### src/rtl/lane_dly_tap_ctrl_if.sv
// Request handshake between the training fabric and the delay-tap sequencer.
// The fabric side drives the request; the sequencer answers with REQ_READY.
interface lane_dly_tap_ctrl_if;
  logic       REQ_VALID;
  logic       REQ_READY;
  logic       REQ_SEL;
  logic       REQ_DIR;
  logic       REQ_LOAD;
  logic [7:0] REQ_COUNT;

  modport master (
    output REQ_VALID, REQ_SEL, REQ_DIR, REQ_LOAD, REQ_COUNT,
    input  REQ_READY
  );

  modport slave (
    input  REQ_VALID, REQ_SEL, REQ_DIR, REQ_LOAD, REQ_COUNT,
    output REQ_READY
  );
endinterface

### src/rtl/lane_dly_tap_ctrl.sv
// Frames DQS delay-line MOVE/LOAD pulses inside a clock-pause window and keeps shadow taps.
// First pulse PAUSE_SETUP+1 cycles after accept; REQ_READY low from accept until after DONE.
module lane_dly_tap_ctrl #(
  parameter int         PAUSE_SETUP = 4,
  parameter int         MOVE_GAP    = 2,
  parameter int         PAUSE_HOLD  = 4,
  parameter logic [7:0] RX_TAP_INIT = 8'd1,
  parameter logic [7:0] TX_TAP_INIT = 8'd1
) (
  input  logic                 FAB_CLK,
  input  logic                 ARST_N,
  lane_dly_tap_ctrl_if.slave   req,
  input  logic                 RX_DELAY_LINE_OUT_OF_RANGE,
  input  logic                 TX_DELAY_LINE_OUT_OF_RANGE,
  output logic                 DELAY_LINE_SEL,
  output logic                 DELAY_LINE_DIRECTION,
  output logic                 DELAY_LINE_MOVE,
  output logic                 DELAY_LINE_LOAD,
  output logic                 HS_IO_CLK_PAUSE,
  output logic                 DONE,
  output logic                 STATUS_OOR,
  output logic [7:0]           TAPS_MOVED,
  output logic [7:0]           RX_TAP,
  output logic [7:0]           TX_TAP
);

  typedef enum logic [2:0] {
    S_IDLE, S_SETUP, S_PULSE, S_GAP, S_HOLD, S_DONE
  } state_t;

  state_t     state_q;
  logic [3:0] cnt_q;
  logic [7:0] rem_q;
  logic       sel_q, dir_q, load_q;
  logic       ready_q, pause_q, move_q, ld_q, dsel_q, ddir_q, done_q, oor_q;
  logic [7:0] taps_q, rx_q, tx_q;

  logic       oor_d, end_op_d, fire_d;
  logic [7:0] tap_cur, tap_d;

  always_comb begin
    oor_d    = oor_q | ((state_q == S_GAP) &
               (sel_q ? TX_DELAY_LINE_OUT_OF_RANGE : RX_DELAY_LINE_OUT_OF_RANGE));
    end_op_d = oor_d | (rem_q == 8'd0) | load_q;
    // A pulse is launched on the last SETUP cycle or on the last GAP cycle when more taps remain.
    fire_d   = ((state_q == S_SETUP) & (cnt_q == 4'd0)) |
               ((state_q == S_GAP) & (cnt_q == 4'd0) & ~end_op_d);
    tap_cur  = sel_q ? tx_q : rx_q;
    if (load_q)
      tap_d = sel_q ? TX_TAP_INIT : RX_TAP_INIT;
    else if (dir_q)
      tap_d = (tap_cur == 8'hFF) ? tap_cur : tap_cur + 8'd1;
    else
      tap_d = (tap_cur == 8'h00) ? tap_cur : tap_cur - 8'd1;
  end

  always_ff @(posedge FAB_CLK or negedge ARST_N) begin
    if (!ARST_N) begin
      state_q <= S_IDLE;
      cnt_q   <= 4'd0;
      rem_q   <= 8'd0;
      sel_q   <= 1'b0;
      dir_q   <= 1'b0;
      load_q  <= 1'b0;
      ready_q <= 1'b1;
      pause_q <= 1'b0;
      move_q  <= 1'b0;
      ld_q    <= 1'b0;
      dsel_q  <= 1'b0;
      ddir_q  <= 1'b0;
      done_q  <= 1'b0;
      oor_q   <= 1'b0;
      taps_q  <= 8'd0;
      rx_q    <= RX_TAP_INIT;
      tx_q    <= TX_TAP_INIT;
    end else begin
      oor_q <= oor_d;
      if (fire_d) begin
        move_q <= ~load_q;
        ld_q   <= load_q;
        taps_q <= taps_q + 8'd1;
        rem_q  <= rem_q - 8'd1;
        if (sel_q) tx_q <= tap_d;
        else       rx_q <= tap_d;
      end else begin
        move_q <= 1'b0;
        ld_q   <= 1'b0;
      end

      case (state_q)
        S_IDLE: begin
          if (req.REQ_VALID && ready_q) begin
            sel_q   <= req.REQ_SEL;
            dir_q   <= req.REQ_DIR;
            load_q  <= req.REQ_LOAD;
            rem_q   <= req.REQ_COUNT;
            oor_q   <= 1'b0;
            taps_q  <= 8'd0;
            ready_q <= 1'b0;
            if (!req.REQ_LOAD && req.REQ_COUNT == 8'd0) begin
              state_q <= S_DONE;
              done_q  <= 1'b1;
            end else begin
              state_q <= S_SETUP;
              pause_q <= 1'b1;
              dsel_q  <= req.REQ_SEL;
              ddir_q  <= req.REQ_DIR & ~req.REQ_LOAD;
              cnt_q   <= 4'(PAUSE_SETUP - 1);
            end
          end
        end
        S_SETUP: begin
          if (cnt_q == 4'd0) state_q <= S_PULSE;
          else               cnt_q   <= cnt_q - 4'd1;
        end
        S_PULSE: begin
          state_q <= S_GAP;
          cnt_q   <= 4'(MOVE_GAP - 1);
        end
        S_GAP: begin
          if (cnt_q != 4'd0) begin
            cnt_q <= cnt_q - 4'd1;
          end else if (end_op_d) begin
            pause_q <= 1'b0;
            if (PAUSE_HOLD == 0) begin
              state_q <= S_DONE;
              done_q  <= 1'b1;
            end else begin
              state_q <= S_HOLD;
              cnt_q   <= 4'(PAUSE_HOLD - 1);
            end
          end else begin
            state_q <= S_PULSE;
          end
        end
        S_HOLD: begin
          if (cnt_q == 4'd0) begin
            state_q <= S_DONE;
            done_q  <= 1'b1;
          end else begin
            cnt_q <= cnt_q - 4'd1;
          end
        end
        S_DONE: begin
          state_q <= S_IDLE;
          done_q  <= 1'b0;
          ready_q <= 1'b1;
          dsel_q  <= 1'b0;
          ddir_q  <= 1'b0;
        end
        default: state_q <= S_IDLE;
      endcase
    end
  end

  assign req.REQ_READY         = ready_q;
  assign DELAY_LINE_SEL        = dsel_q;
  assign DELAY_LINE_DIRECTION  = ddir_q;
  assign DELAY_LINE_MOVE       = move_q;
  assign DELAY_LINE_LOAD       = ld_q;
  assign HS_IO_CLK_PAUSE       = pause_q;
  assign DONE                  = done_q;
  assign STATUS_OOR            = oor_q;
  assign TAPS_MOVED            = taps_q;
  assign RX_TAP                = rx_q;
  assign TX_TAP                = tx_q;

endmodule

### src/flat_wrapper.sv
// flat-port wrapper written by rule: the top's interface ports become plain ports
module lane_dly_tap_ctrl_flat 
#(
  parameter int         PAUSE_SETUP = 4,
  parameter int         MOVE_GAP    = 2,
  parameter int         PAUSE_HOLD  = 4,
  parameter logic [7:0] RX_TAP_INIT = 8'd1,
  parameter logic [7:0] TX_TAP_INIT = 8'd1
)
  (FAB_CLK, ARST_N, RX_DELAY_LINE_OUT_OF_RANGE, TX_DELAY_LINE_OUT_OF_RANGE, DELAY_LINE_SEL, DELAY_LINE_DIRECTION, DELAY_LINE_MOVE, DELAY_LINE_LOAD, HS_IO_CLK_PAUSE, DONE, STATUS_OOR, TAPS_MOVED, RX_TAP, TX_TAP, req_REQ_VALID, req_REQ_SEL, req_REQ_DIR, req_REQ_LOAD, req_REQ_COUNT, req_REQ_READY);
  lane_dly_tap_ctrl_if req_i ();
  input  logic FAB_CLK;
  input  logic ARST_N;
  input  logic RX_DELAY_LINE_OUT_OF_RANGE;
  input  logic TX_DELAY_LINE_OUT_OF_RANGE;
  output logic DELAY_LINE_SEL;
  output logic DELAY_LINE_DIRECTION;
  output logic DELAY_LINE_MOVE;
  output logic DELAY_LINE_LOAD;
  output logic HS_IO_CLK_PAUSE;
  output logic DONE;
  output logic STATUS_OOR;
  output logic [7:0] TAPS_MOVED;
  output logic [7:0] RX_TAP;
  output logic [7:0] TX_TAP;
  input wire logic [$bits(req_i.REQ_VALID)-1:0] req_REQ_VALID;
  input wire logic [$bits(req_i.REQ_SEL)-1:0] req_REQ_SEL;
  input wire logic [$bits(req_i.REQ_DIR)-1:0] req_REQ_DIR;
  input wire logic [$bits(req_i.REQ_LOAD)-1:0] req_REQ_LOAD;
  input wire logic [$bits(req_i.REQ_COUNT)-1:0] req_REQ_COUNT;
  output wire logic [$bits(req_i.REQ_READY)-1:0] req_REQ_READY;
  assign req_i.REQ_VALID = req_REQ_VALID;
  assign req_i.REQ_SEL = req_REQ_SEL;
  assign req_i.REQ_DIR = req_REQ_DIR;
  assign req_i.REQ_LOAD = req_REQ_LOAD;
  assign req_i.REQ_COUNT = req_REQ_COUNT;
  assign req_REQ_READY = req_i.REQ_READY;
  lane_dly_tap_ctrl #(.PAUSE_SETUP(PAUSE_SETUP), .MOVE_GAP(MOVE_GAP), .PAUSE_HOLD(PAUSE_HOLD), .RX_TAP_INIT(RX_TAP_INIT), .TX_TAP_INIT(TX_TAP_INIT)) u_core (.FAB_CLK(FAB_CLK), .ARST_N(ARST_N), .req(req_i), .RX_DELAY_LINE_OUT_OF_RANGE(RX_DELAY_LINE_OUT_OF_RANGE), .TX_DELAY_LINE_OUT_OF_RANGE(TX_DELAY_LINE_OUT_OF_RANGE), .DELAY_LINE_SEL(DELAY_LINE_SEL), .DELAY_LINE_DIRECTION(DELAY_LINE_DIRECTION), .DELAY_LINE_MOVE(DELAY_LINE_MOVE), .DELAY_LINE_LOAD(DELAY_LINE_LOAD), .HS_IO_CLK_PAUSE(HS_IO_CLK_PAUSE), .DONE(DONE), .STATUS_OOR(STATUS_OOR), .TAPS_MOVED(TAPS_MOVED), .RX_TAP(RX_TAP), .TX_TAP(TX_TAP));
endmodule
### config.mk
export PLATFORM = asap7
export DESIGN_NAME = lane_dly_tap_ctrl_flat
export DESIGN_NICKNAME = d
export VERILOG_FILES = /design/src/rtl/lane_dly_tap_ctrl_if.sv /design/src/rtl/lane_dly_tap_ctrl.sv /design/src/flat_wrapper.sv
export SDC_FILE = /design/constraint.sdc
export NUM_CORES = 1
export LEC_CHECK = 0
export ABC_AREA = 1
export BUFFER_PORTS_ARGS = -buffer_cell BUFx4_ASAP7_75t_R
export CORE_MARGIN = 1
export CORE_UTILIZATION = 45
export CORNER = TC
export CTS_BUF_LIST = BUFx2_ASAP7_75t_R
export DETAILED_ROUTE_END_ITERATION = 16
export PLACE_DENSITY = 0.63
export SYNTH_ARGS = -nofsm -noshare
export SYNTH_HDL_FRONTEND = slang
export SYNTH_SLANG_ARGS = --single-unit
### constraint.sdc
# times in ps, capacitances in fF
create_clock -name FAB_CLK -period 380 [get_ports FAB_CLK]
set_input_delay 19 -clock FAB_CLK [delete_from_list [all_inputs] [get_ports FAB_CLK]]
set_output_delay 19 -clock FAB_CLK [all_outputs]
set_load 5 [all_outputs]
# After elaboration in Yosys (flattened, before gate mapping)
# Cells that the tools add are included.
# classes
add_sub_neg,5
eq_ne,15
muxes,46
bitwise_logic,13
n_reduce_logical,23
# ops
op,count
two-way mux 8 bit,11
logical NOT 8 bit,3
two-way mux 4 bit,5
two-way mux 3 bit,6
two-way mux 1 bit,17
"adder 8 x 1 -> 8 bit, second input constant",2
case mux 4 bit (4 select lines),1
"subtractor 8 x 1 -> 8 bit, second input constant",2
case mux 3 bit (5 select lines),1
AND reduction 5 bit,2
"equality test 8 bit, second input constant",1
"inequality test 2 x 1 -> 1 bit, second input constant",4
"inequality test 2 bit, second input constant",4
case mux 1 bit (2 select lines),4
AND reduction 2 bit,4
AND reduction 4 bit,2
nonzero test 4 bit,2
"equality test 3 x 2 -> 1 bit, second input constant",2
"equality test 3 bit, second input constant",2
bitwise AND 1 bit,5
logical NOT 4 bit,1
NOT 1 bit,4
OR 1 bit,4
nonzero test 2 bit,2
other kinds (10),11
# word_totals
ff_bits,50
input_bits,16
output_inout_bits,32

# Longest topological paths before layout
# Gate-level depths: netlist of the first run.
# depth
ltp_word,11
ltp_mapped,12
depth_no_buf,12

# Worst setup path before layout of the first run
# No wires, ideal clock.
# synth_path
path_kind,flip-flop to flip-flop
start,register u_core.sel_q
end,"register u_core.rx_q[0], in the netlist u_core.RX_TAP[0]"
setup_ps,24.8
arrival_time_ps,305.3
required_time_ps,355.2
setup_slack_ps,49.9
stages_incl_launch_ff,11
n_path_buf,1
period_less_slack_ps,330.1
path_cell_list,DFFASRHQNx1 -> BUFx6f -> NAND2x1 -> OAI21x1 -> INVx1 -> NOR3x1 -> NAND2x1 -> NOR3x1 -> NAND2x2 -> AOI21x1 -> OAI21x1
# synth_between
elab_chain_cells,9
word_cells_on_any_way,19
cone_classes,add/sub: 2; eq/ne: 1; mux: 6; bitwise: 8; reduce/logical: 2
# synth_lines
element,line_no,rtl
from (decl),lane_dly_tap_ctrl.sv:34,"logic sel_q, dir_q, load_q;"
from (signal assigned),lane_dly_tap_ctrl.sv:93,sel_q <= req.REQ_SEL;
branches (longest 9 deep; another with subtractor 8 x 1 -> 8 bit),n/a,
to (signal assigned),lane_dly_tap_ctrl.sv:84,else rx_q <= tap_d;
to (decl),lane_dly_tap_ctrl.sv:36,"logic [7:0] taps_q, rx_q, tx_q;"
# Parallel ways; which one is timed is not known.
# A chain may end at the register's enable or synchronous reset.

# Worst setup path in the final report of the first run
# layout_path
start,register u_core.sel_q
end,"register u_core.taps_q[6], in the netlist u_core.TAPS_MOVED[6]"
# layout_between
elab_chain_cells,11
# layout_lines
element,line_no,rtl
two-way mux 1 bit *,lane_dly_tap_ctrl.sv:43,(sel_q ? TX_DELAY_LINE_OUT_OF_RANGE : RX_DELAY_LINE_OUT_OF_RANGE));
bitwise AND 1 bit *,lane_dly_tap_ctrl.sv:42,oor_d = oor_q | ((state_q == S_GAP) &
OR 1 bit *,lane_dly_tap_ctrl.sv:42,
OR 1 bit * (2 in series),lane_dly_tap_ctrl.sv:44,end_op_d = oor_d | (rem_q == 8'd0) | load_q;
NOT 1 bit *,lane_dly_tap_ctrl.sv:47,((state_q == S_GAP) & (cnt_q == 4'd0) & ~end_op_d);
bitwise AND 1 bit *,lane_dly_tap_ctrl.sv:47,
OR 1 bit *,lane_dly_tap_ctrl.sv:46,fire_d = ((state_q == S_SETUP) & (cnt_q == 4'd0)) |
two-way mux 8 bit *,lane_dly_tap_ctrl.sv:78,if (fire_d) begin
two-way mux 8 bit,lane_dly_tap_ctrl.sv:92,if (req.REQ_VALID && ready_q) begin
two-way mux 8 bit *,lane_dly_tap_ctrl.sv:90,case (state_q)
to (signal assigned),lane_dly_tap_ctrl.sv:81,taps_q <= taps_q + 8'd1;
to (decl),lane_dly_tap_ctrl.sv:36,
# Every way passes the cells marked *; elsewhere a longest branch is shown, timed or not.

==> key figures, run 1 <==
Logic synthesis
  • Largest area contributor in the netlist: DFFASRHQNx1
  • Register area share after synthesis: between 30% and 40%
  • Mapped cell area: ~53 um2
  • Synth async-reset ratio: 100.0%
  • Top post-synthesis cells by area: DFFASRHQNx1, NAND2x1, OAI21x1
  • Largest family of logic cells by synthesized area: simple AND/OR/NAND/NOR gates
  • Xor-xnor portion of the synthesized cell area: under 10%
  • Synth Warn #: 1
  • Post-synthesis area per instance: about 0.13 um2
  • Flops & latches, synth: 50
  • Ys flop type: DFFASRHQNx1
  • Simple-gate area share of the yosys netlist: roughly 31%
  • Adder-Cell Fraction of Synth Area: 0%
  • Synth top area share: 35.96%
  • Cells after Synth: 400
  • Compound-cell area share of the yosys netlist: a little under a quarter
  • Synth unique cells: 32

Final layout
  • Multi-input logic area: between 20 and 30 um2
  • Nets: between 500 and 600
  • Antenna diode count: 0
  • Layout Utilization: 56.86%
  • Commonest cells after routing, fill and taps aside: NAND2x1, INVx1, DFFASRHQNx1, TIEHIx1, BUFx4
  • Fraction of layout cells with a size suffix above 1: between 20% and 30%
  • Commonest non-fill, non-tap cell in the layout: NAND2x1
  • Area added between synthesis and finish: 22.07%
  • Fill count: 646
  • Seq. cell area: about 19 um2

Routing
  • Antenna Nets Post-Route: 0
  • M3 Routed Length: 527 um
  • Vias: 3733
  • Routed WL: 1.013 mm
  • WL/cell: around 1.7 um
  • Drt pass-1 iters: 3
  • DRT M2 WL: 391 um
  • DRT iter0 DRCs: 68
  • Remaining DRCs: 0
  • M4 routed WL: 69 um
  • Vias/cell: approximately 6

Critical path
  • Critical path, cell by cell: BUFx3 > AND2x2 > AO21x1 > AOI21x1 > NAND3x2 > OAI22x1 > BUFx10 > NAND2x1 > AND2x2 > NOR2x1
  • Arr. time, crit path: 415 ps
  • Worst path slowest cell: DFFASRHQNx1
  • Worst Setup Start Kind: register
  • Critical Path Most Common Cell: AND2x2
  • Critical path endpoint category: register
  • CP required: around 430 ps
  • Largest stage delay on the critical path: 75 ps
  • Max FO, Critical Path: 21
  • Kind of critical path: register to register

Pwr
  • Leak: 61.06 nW
  • PwrDens: 2963 nW/um2
  • Overall Power: 0.1907 mW
  • Worst vdd ir: 1800 uV

Floorplanning
  • Core Region: 113.2 um2
  • Row Count: 39
  • Die footprint: 164.4 um2
  • Initial Util: ~47%
  • Die X-Extent: ~13 um
  • Die Y: between 10 and 15 um
  • Top Ports: between 40 and 50

Outcome
  • Outcome: completed

Global routing
  • Total GRT Usage: 7.925%
  • Grt ovf: 0
  • Largest net degree at the start of global routing: 48
  • Vias in the first global route: 3646
  • First-pass GRT wire length: between 1.5 and 2 mm

STA
  • Pins Over Slew Limit: 0
  • Fin. Hold Viols: 0
  • Final period utilization: 97.22%
  • Fmax: 2707 MHz
  • Final Setup Violations: 0
  • Worst-Margin Slew: approximately 220 ps
  • Fin crit period: 369.4 ps
  • Clk_skew: 7.819 ps
  • Slew headroom: 32.78%

Worst hold path
  • Hold Crit Class: input port to register

Run
  • Max-Cap Viols: 0

Place
  • Port bufs: 47
  • Post-DP HPWL: 770.8 um
  • Final Wtd Congestion: approximately 0.55

Clock network
  • Max clock buf depth: 2
  • Total CTS buffers: 5
  • Clock sinks: 50
  • H-tree Lvls: 2
  • Clk slew on worst S/H paths: roughly 53 ps
  • Worst skew pair latency: 63 ps
  • Root Buffer: BUFx2
  • CTS tree: built
==> flip-flops by register name, summed over array words and instances, names as in the netlist, 3 cells and up <==
register,flops
u_core.RX_TAP,8
u_core.TAPS_MOVED,8
u_core.TX_TAP,8
u_core.rem_q,8
u_core.cnt_q,4
u_core.state_q,3
==> critical path: cells and delay by family, from the launching register on <==
family,cells,cell delay [ps]
AOI/OAI and AO/OA,3,97
buffers and inverters,2,76
DFF,1,75
and+or+nand+nor,5,98
==> metrics by stage <==
| step | cell area [um2] | worst slack [ps] | std cells | setup TNS (ps) | hold slack (ps) |
|---|---|---|---|---|---|
| after floorplan | 54.85 | 49.93 | 449 | 0 | -7.668 |
| after global placement | 61.83 | 19.15 | 573 | 0 | 48.17 |
| after detailed placement | 61.83 | 11.74 | 573 | 0 | 47.53 |
| after CTS | 64.25 | 2.913 | 605 | 0 | 1.031 |
| after global routing | 64.34 | -0.7840 | 606 | -0.7840 | 0.9156 |
| final | 64.34 | 10.55 | 606 | 0 | 2.973 |
==> power by group <==
part,internal [mW],total (mW),switching (mW)
clock network,0.0187,0.0763,0.0576
logic,0.00761,0.0177,0.0101
registers,0.0966,0.0967,0.0000530
total,0.123,0.191,0.0677
==> what timing repair did <==
action	CTS	global route
setup buffers	0	1
hold buffers	24	0
hold endpoints to repair	64	0
gates resized for setup	0	0
setup endpoints to repair	0	13
==> cell type report <==
cell class | instances | share of cell area, %
well taps | 78 | 3.535
clock inverters | 3 | 0.4759
multi-input cells | 269 | 45.55
tie cells | 50 | 3.399
repair buffers | 83 | 12.17
flip-flops and latches | 50 | 29.46
clock buffers | 5 | 0.5665
inverters | 68 | 4.849
==> cell families (layout without fill, tap and decap cells) <==
family                 Yosys count  count (layout)
other                            1              50
buffers and inverters           80             159
flip-flops                      50              50
XOR/XNOR                         8               8
AO/OA/AOI/OAI                  105             105
AND/OR/NAND/NOR                156             156
==> metal layers <==
metal  part of all wire (%)  GRT usage, %  vias to the layer above
M6                        0             0                        0
M7                        0             0                        -
M4                      6.8         2.137                       31
M5                      2.4         1.806                        0
M3                       52         16.81                      147
M2                       39         17.69                     2076
M1                        -             -                     1479
==> Yosys cell counts (8+ instances only) <==
cell type / n
INVx1: 59
INVx2: 8
NAND3x1: 14
NOR2x1: 22
AO21x1: 19
AOI21x1: 27
AND2x2: 15
NAND2x1: 65
OAI21x1: 46
AND3x1: 15
DFFASRHQNx1: 50
NAND2x2: 11
==> path summary, 6_finish.rpt <==
check,from,endpoint,slack (ps),cells past startpoint
hold / removal,req_REQ_COUNT[2],u_core.rem_q[2],3,5
setup reg to reg,u_core.sel_q,u_core.TAPS_MOVED[6],11,10
hold reg to reg,u_core.TAPS_MOVED[3],u_core.TAPS_MOVED[3],56,1
max in group asynchronous,ARST_N,u_core.TX_TAP[4],272,5
min in group asynchronous,ARST_N,u_core.req.REQ_READY,14,5
setup / recovery,u_core.sel_q,u_core.TAPS_MOVED[6],11,10
No activity file was read; power rests on OpenSTA's default activity.
==> run 2, diff against run 1 <==
Clock period 380 ps to 360 ps, I/O delays scaled along.
==> run 2 against run 1 <==
Compared with the run above: total power is 1.7% higher; sequential power is 5% higher; via count is 4.5% higher.
==> key figures, run 2 (synthesized netlist as in run 1, its figures left out) <==
STA
  • Final Setup Violations: 0 (unchanged)
  • Fin crit period: 346.0 ps (-23.41 ps)
  • Pins Over Slew Limit: 0 (unchanged)
  • Clk_skew: 6.687 ps (-1.132 ps)
  • Setup ws final: 13.97 ps (+3.414 ps)
  • Final period utilization: 96.12% (-1.1 points)
  • Fmax: 2890 MHz (+6.8%)
  • Fin Setup TNS: 0 ps (unchanged)
  • Slew headroom: 33.51% (+0.73 points)
  • Worst-Margin Slew: 212.8 ps (-2.336 ps)
  • Fin. Hold Viols: 0 (unchanged)

Pwr
  • Power Internal: 0.1272 mW (+3.5%)
  • Clock power frac: 37.6% (-2.4 points)
  • Leak: 65.74 nW (+7.7%)
  • Switch Pwr: 0.06666 mW (-1.6%)
  • Switch share: 34.38% (-1.1 points)
  • Seq pwr share: 52.6% (+1.9 points)
  • Worst vdd ir: 1764 uV (-2.0%)
  • PwrDens: 2924 nW/um2 (-1.3%)
  • Overall Power: 0.1939 mW (+1.7%)
  • Combinational Power Share: 9.8% (+0.5 points)

Routing
  • Vias/cell: 6.212 (+0.84%)
  • Drt pass-1 iters: 3 (unchanged)
  • WL/cell: 1.666 um (-0.36%)
  • Remaining DRCs: 0 (unchanged)
  • Vias: 3901 (+4.5%)
  • DRT iter0 DRCs: 62 (-8.8%)
  • Routed WL: 1.046 mm (+3.3%)
  • Antenna Nets Post-Route: 0 (unchanged)

Clock network
  • Max clock buf depth: 2 (unchanged)
  • Clk slew on worst S/H paths: 49 ps (-4 ps)
  • Worst skew pair latency: 60 ps (-3 ps)
  • CTS tree: built
  • Root Buffer: BUFx2
  • H-tree Lvls: 2 (unchanged)
  • Total CTS buffers: 5 (unchanged)
  • Clock sinks: 50 (unchanged)

Final layout
  • Antenna diode count: 0 (unchanged)
  • Commonest non-fill, non-tap cell in the layout: NAND2x1
  • Multi-input logic area: 29.36 um2 (+0.20%)
  • Fill count: 665 (+2.9%)
  • Seq. cell area: 18.95 um2 (unchanged)
  • Fraction of layout cells with a size suffix above 1: 30.55% (+3.5 points)
  • Final Cell Area: 66.31 um2 (+3.1%)
  • Nets: 565 (+4.1%)
  • Area added between synthesis and finish: 25.81%
  • Commonest cells after routing, fill and taps aside: NAND2x1, INVx1, DFFASRHQNx1, TIEHIx1, BUFx4

Global routing
  • Largest net degree at the start of global routing: 48 (unchanged)
  • Vias in the first global route: 3715 (+1.9%)
  • Total GRT Usage: 8.085% (+0.16 points)
  • Grt ovf: 0 (unchanged)
  • First-pass GRT wire length: 1.744 mm (+2.6%)

Critical path
  • Kind of critical path: register to register
  • Worst Setup Start Kind: register
  • CP required: 401 ps (-24 ps)
  • Max FO, Critical Path: 7 (-67%)
  • Critical path endpoint category: register
  • Arr. time, crit path: 387 ps (-28 ps)

Floorplanning
  • Top Ports: 48 (unchanged)
  • Initial Util: 46.58% (unchanged)
  • Row Count: 39 (unchanged)
  • Die Y: 12.82 um (unchanged)
  • Die X-Extent: 12.82 um (unchanged)
  • Core Region: 113.2 um2 (unchanged)
  • Die footprint: 164.4 um2 (unchanged)

Run
  • Max-Cap Viols: 0 (unchanged)

Place
  • Placed cell area: 62.59 um2 (+1.2%)
  • DP Worst Slack: -3.020 ps (-14.76 ps)
  • Post-DP HPWL: 798.7 um (+3.6%)
  • Port bufs: 47 (unchanged)
  • Final Wtd Congestion: 0.5282 (-4.5%)

Worst hold path
  • Hold Crit Class: input port to register

Outcome
  • Outcome: completed
-- run 2: cell count changes in the layout (fill, tap and decap cells not counted) --
cell | before | now
NAND2x1 | 65 | 64
INVx6 | 1 | 0
NAND2x2 | 11 | 12
INVx5 | 1 | 0
INVx1 | 59 | 57
BUFx10 | 1 | 0
BUFx6f | 2 | 5
INVx2 | 8 | 12
BUFx3 | 9 | 29
-- run 2: critical path, stage by stage (launching register included) --
cell	delay (ps)
DFFASRHQNx1	78
BUFx3	27
INVx2	21
AO21x1	25
AOI21x1	21
NAND3x2	27
OAI22x1	40
NAND2x2	34
BUFx6f	30
NAND2x1	13
OAI21x1	9
-- run 2: cell type report --
| class | instances | area share [%] |
|---|---|---|
| multi-input cells | 269 | 44.28 |
| flip-flops and latches | 50 | 28.58 |
| repair buffers | 105 | 14.80 |
| inverters | 68 | 4.749 |
| well taps | 78 | 3.430 |
| tie cells | 50 | 3.298 |
| clock buffers | 5 | 0.5497 |
| clock inverters | 3 | 0.3078 |
-- run 2: per-stage QoR --
stage	instances	hold WS [ps]	utilization, %
final	628	6.617	58.60
after global routing	628	3.468	58.60
after CTS	615	5.394	57.52
after detailed placement	581	48.15	55.32
after global placement	581	47.31	55.32
after floorplan	449	-8.668	-
-- run 2: path summary, 6_finish.rpt --
check                           slack [ps]          from                   end  cells after the start
max in group asynchronous              251        ARST_N      u_core.TX_TAP[2]                      5
worst min register to register          56   u_core.DONE           u_core.DONE                      1
min in group asynchronous               16        ARST_N  u_core.req.REQ_READY                      5
worst max register to register          14  u_core.sel_q      u_core.TX_TAP[0]                     10
worst max-delay path                    14  u_core.sel_q      u_core.TX_TAP[0]                     10
worst min-delay path                     7   req_REQ_DIR          u_core.dir_q                      4
-- run 2: layer usage --
layer	wire [um]	GRT usage, %
M2	384	17.29
M5	28	2.132
M3	561	17.78
M7	0	0
M6	0	0
M4	72	1.919
-- run 2: repair_timing --
action	4_1_cts	5_1_grt
setup buffers	2	13
gates resized for setup	0	3
endpoints found under the hold margin	64	0
pin swaps	0	6
endpoints found under the setup margin	12	17
hold buffers	24	0
-- run 2: power by group through the flow --
stage	Clock, mW	Combinational [mW]	Sequential (mW)
2_1_floorplan	0	0.00514	0.106
3_5_place_dp	0	0.0144	0.106
4_1_cts	0.0743	0.0188	0.102
6_report	0.0729	0.0189	0.102
3_3_place_gp	0	0.0144	0.106
5_1_grt	0.0788	0.0201	0.102
==> run 3, diff against run 2 <==
Settings changed: ABC_CLOCK_PERIOD_IN_PS from default to 360, PLACE_DENSITY 0.63 to default, PLACE_DENSITY_LB_ADDON from default to 0.25.
==> run 3 against run 2 <==
Compared with the run above: global-route usage is 0.27 points lower; non-clock buffer count is 6 higher; die area stayed put; via count is 0.38% lower; first-iteration DRC count is 40% higher; critical path depth is 1 lower; clock skew is 1.8 ps higher; final area is 1.4% higher; register-to-register slack better by 3 ps; sequential cell count stayed put; wire length is 0.57% lower.
==> key figures, run 3 (synthesized netlist as in run 1, its figures left out) <==
Outcome
  • Outcome: completed

Critical path
  • Max FO, Critical Path: 7 (unchanged)
  • Kind of critical path: register to register
  • Arr. time, crit path: 388 ps (about the same)
  • CP required: 405 ps (+4 ps)
  • Critical path, cell by cell: AND3x1 > NAND3x1 > NAND3x2 > OAI22x1 > BUFx3 > NAND2x2 > BUFx6f > BUFx3 > OAI21x1
  • Critical path endpoint category: register
  • Buffers and inverters on the worst path: 3 (unchanged)
  • Delay-heaviest family, CP: simple AND/OR/NAND/NOR gates
  • Largest stage delay on the critical path: 82 ps (+4 ps)
  • Critical Path Most Common Cell: BUFx3
  • Worst path slowest cell: DFFASRHQNx1
  • Worst Setup Start Kind: register

Place
  • DP Worst Slack: -4.035 ps (-1.015 ps)
  • Placed cell area: 61.89 um2 (-1.1%)
  • Post-DP HPWL: 756.2 um (-5.3%)
  • Placed Cells: 575 (-1.0%)
  • Final Wtd Congestion: 0.5418 (+2.6%)
  • Port bufs: 47 (unchanged)

Floorplanning
  • Die footprint: 164.4 um2 (unchanged)
  • Top Ports: 48 (unchanged)
  • Die X-Extent: 12.82 um (unchanged)
  • Initial Util: 46.58% (unchanged)
  • Row Count: 39 (unchanged)
  • Die Y: 12.82 um (unchanged)
  • Core Region: 113.2 um2 (unchanged)

STA
  • Worst-Margin Slew: 225.6 ps (+12.84 ps)
  • Fin crit period: 343.2 ps (-2.832 ps)
  • Final period utilization: 95.33% (-0.79 points)
  • Pins Over Slew Limit: 0 (unchanged)
  • RSZ-0062 raised after global routing: no
  • Fmax: 2914 MHz (+0.83%)
  • Final Setup Violations: 0 (unchanged)
  • Clk_skew: 8.441 ps (+1.753 ps)
  • Fin. Hold Viols: 0 (unchanged)
  • Setup ws final: 16.80 ps (+2.832 ps)
  • Slew headroom: 29.50% (-4.0 points)
  • Fin Setup TNS: 0 ps (unchanged)

Clock network
  • Worst skew pair latency: 63 ps (+3 ps)
  • CTS tree: built
  • Clk slew on worst S/H paths: 55 ps (+6 ps)
  • Total CTS buffers: 5 (unchanged)
  • Clock sinks: 50 (unchanged)
  • Root Buffer: BUFx2
  • H-tree Lvls: 2 (unchanged)
  • Max clock buf depth: 2 (unchanged)

Routing
  • Routed WL: 1.040 mm (-0.57%)
  • Vias/cell: 6.129 (-1.3%)
  • DRT iter0 DRCs: 87 (+40%)
  • Drt pass-1 iters: 3 (unchanged)
  • Antenna Nets Post-Route: 0 (unchanged)
  • WL/cell: 1.640 um (-1.5%)
  • Remaining DRCs: 0 (unchanged)
  • Vias: 3886 (-0.38%)

Global routing
  • Total GRT Usage: 7.814% (-0.27 points)
  • First-pass GRT wire length: 1.684 mm (-3.4%)
  • Grt ovf: 0 (unchanged)
  • Vias in the first global route: 3661 (-1.5%)
  • Largest net degree at the start of global routing: 48 (unchanged)

Pwr
  • PwrDens: 3054 nW/um2 (+4.4%)
  • Overall Power: 0.2053 mW (+5.9%)
  • Leak: 67.41 nW (+2.5%)
  • Worst vdd ir: 1703 uV (-3.5%)

Run
  • Max-Cap Viols: 0 (unchanged)

Final layout
  • Fill count: 617 (-7.2%)
  • Fraction of layout cells with a size suffix above 1: 31.29% (+0.75 points)
  • Nets: 571 (+1.1%)
  • Area added between synthesis and finish: 27.55%
  • Finished Layout Cells: 634 (+0.96%)
  • Final Cell Area: 67.23 um2 (+1.4%)
  • Antenna diode count: 0 (unchanged)
  • Commonest cells after routing, fill and taps aside: NAND2x1, INVx1, DFFASRHQNx1, TIEHIx1, BUFx4
  • Commonest non-fill, non-tap cell in the layout: NAND2x1

Worst hold path
  • Hold Crit Class: input port to register
-- run 3: cell types whose count changed in the layout (fill, tap and decap cells not counted) --
cell          delta
BUFx10           +1
INVx1            -1
INVx2            -1
INVx6            +2
NAND2x2          -1
BUFx3            +3
INVx4            -1
CKINVDCx5p33     +1
BUFx2            +2
NAND2x1          +1
-- run 3: worst register-to-register path: stages, from the launching register on --
cell	delay, ps
DFFASRHQNx1	82
AND3x1	40
NAND3x1	44
NAND3x2	21
OAI22x1	33
BUFx3	32
NAND2x2	14
BUFx6f	27
BUFx3	22
OAI21x1	11
-- run 3: cell type report --
type	instances	area [um2]	area share, %
Clock inverter	3	0.5540	0.8241
Tap cell	78	2.274	3.383
Multi-Input combinational cell	269	29.31	43.59
Timing Repair Buffer	111	10.42	15.51
Sequential cell	50	18.95	28.19
Inverter	68	3.164	4.706
Clock buffer	5	0.3645	0.5422
Tie cell	50	2.187	3.253
-- run 3: where the power goes --
part / switching, mW / total, mW / internal [mW]
combinational: 0.0108 / 0.0192 / 0.00831
sequential: 0.0000463 / 0.102 / 0.102
clock: 0.0632 / 0.0840 / 0.0209
total: 0.0741 / 0.205 / 0.131
-- run 3: repair_timing --
item | 4_1_cts | 5_1_grt
endpoints found under the setup margin | 13 | 19
cloned | 0 | 0
endpoints found under the hold margin | 64 | 2
pin swaps | 3 | 6
hold buffers | 24 | 2
setup buffers | 3 | 22
resized for setup | 2 | 2
-- run 3: stage by stage --
| stage | hold WS, ps | utilization [%] |
|---|---|---|
| final | 7.284 | 59.41 |
| after CTS | 0.8756 | 57.35 |
| after global routing | 2.126 | 59.41 |
| after detailed placement | 46.30 | 54.70 |
| after global placement | 46.44 | 54.70 |
| after floorplan | -8.668 | - |
-- run 3: path summary, 6_finish.rpt --
check | cells after the start | slack (ps) | start | to
setup / recovery | 9 | 17 | u_core.rem_q[2] | u_core.TX_TAP[2]
hold / removal | 5 | 7 | req_REQ_COUNT[3] | u_core.rem_q[3]
setup reg to reg | 9 | 17 | u_core.rem_q[2] | u_core.TX_TAP[2]
hold reg to reg | 1 | 56 | u_core.DONE | u_core.DONE
max in group asynchronous | 5 | 249 | ARST_N | u_core.TX_TAP[7]
min in group asynchronous | 5 | 12 | ARST_N | u_core.req.REQ_READY
-- run 3: per-layer routing --
layer	track usage [%]	up-vias	routed length, um
M7	0	-	0
M6	0	0	0
M5	1.831	0	24
M4	2.065	33	79
M3	16.76	161	544
M2	17.22	2157	392
M1	-	1535	-
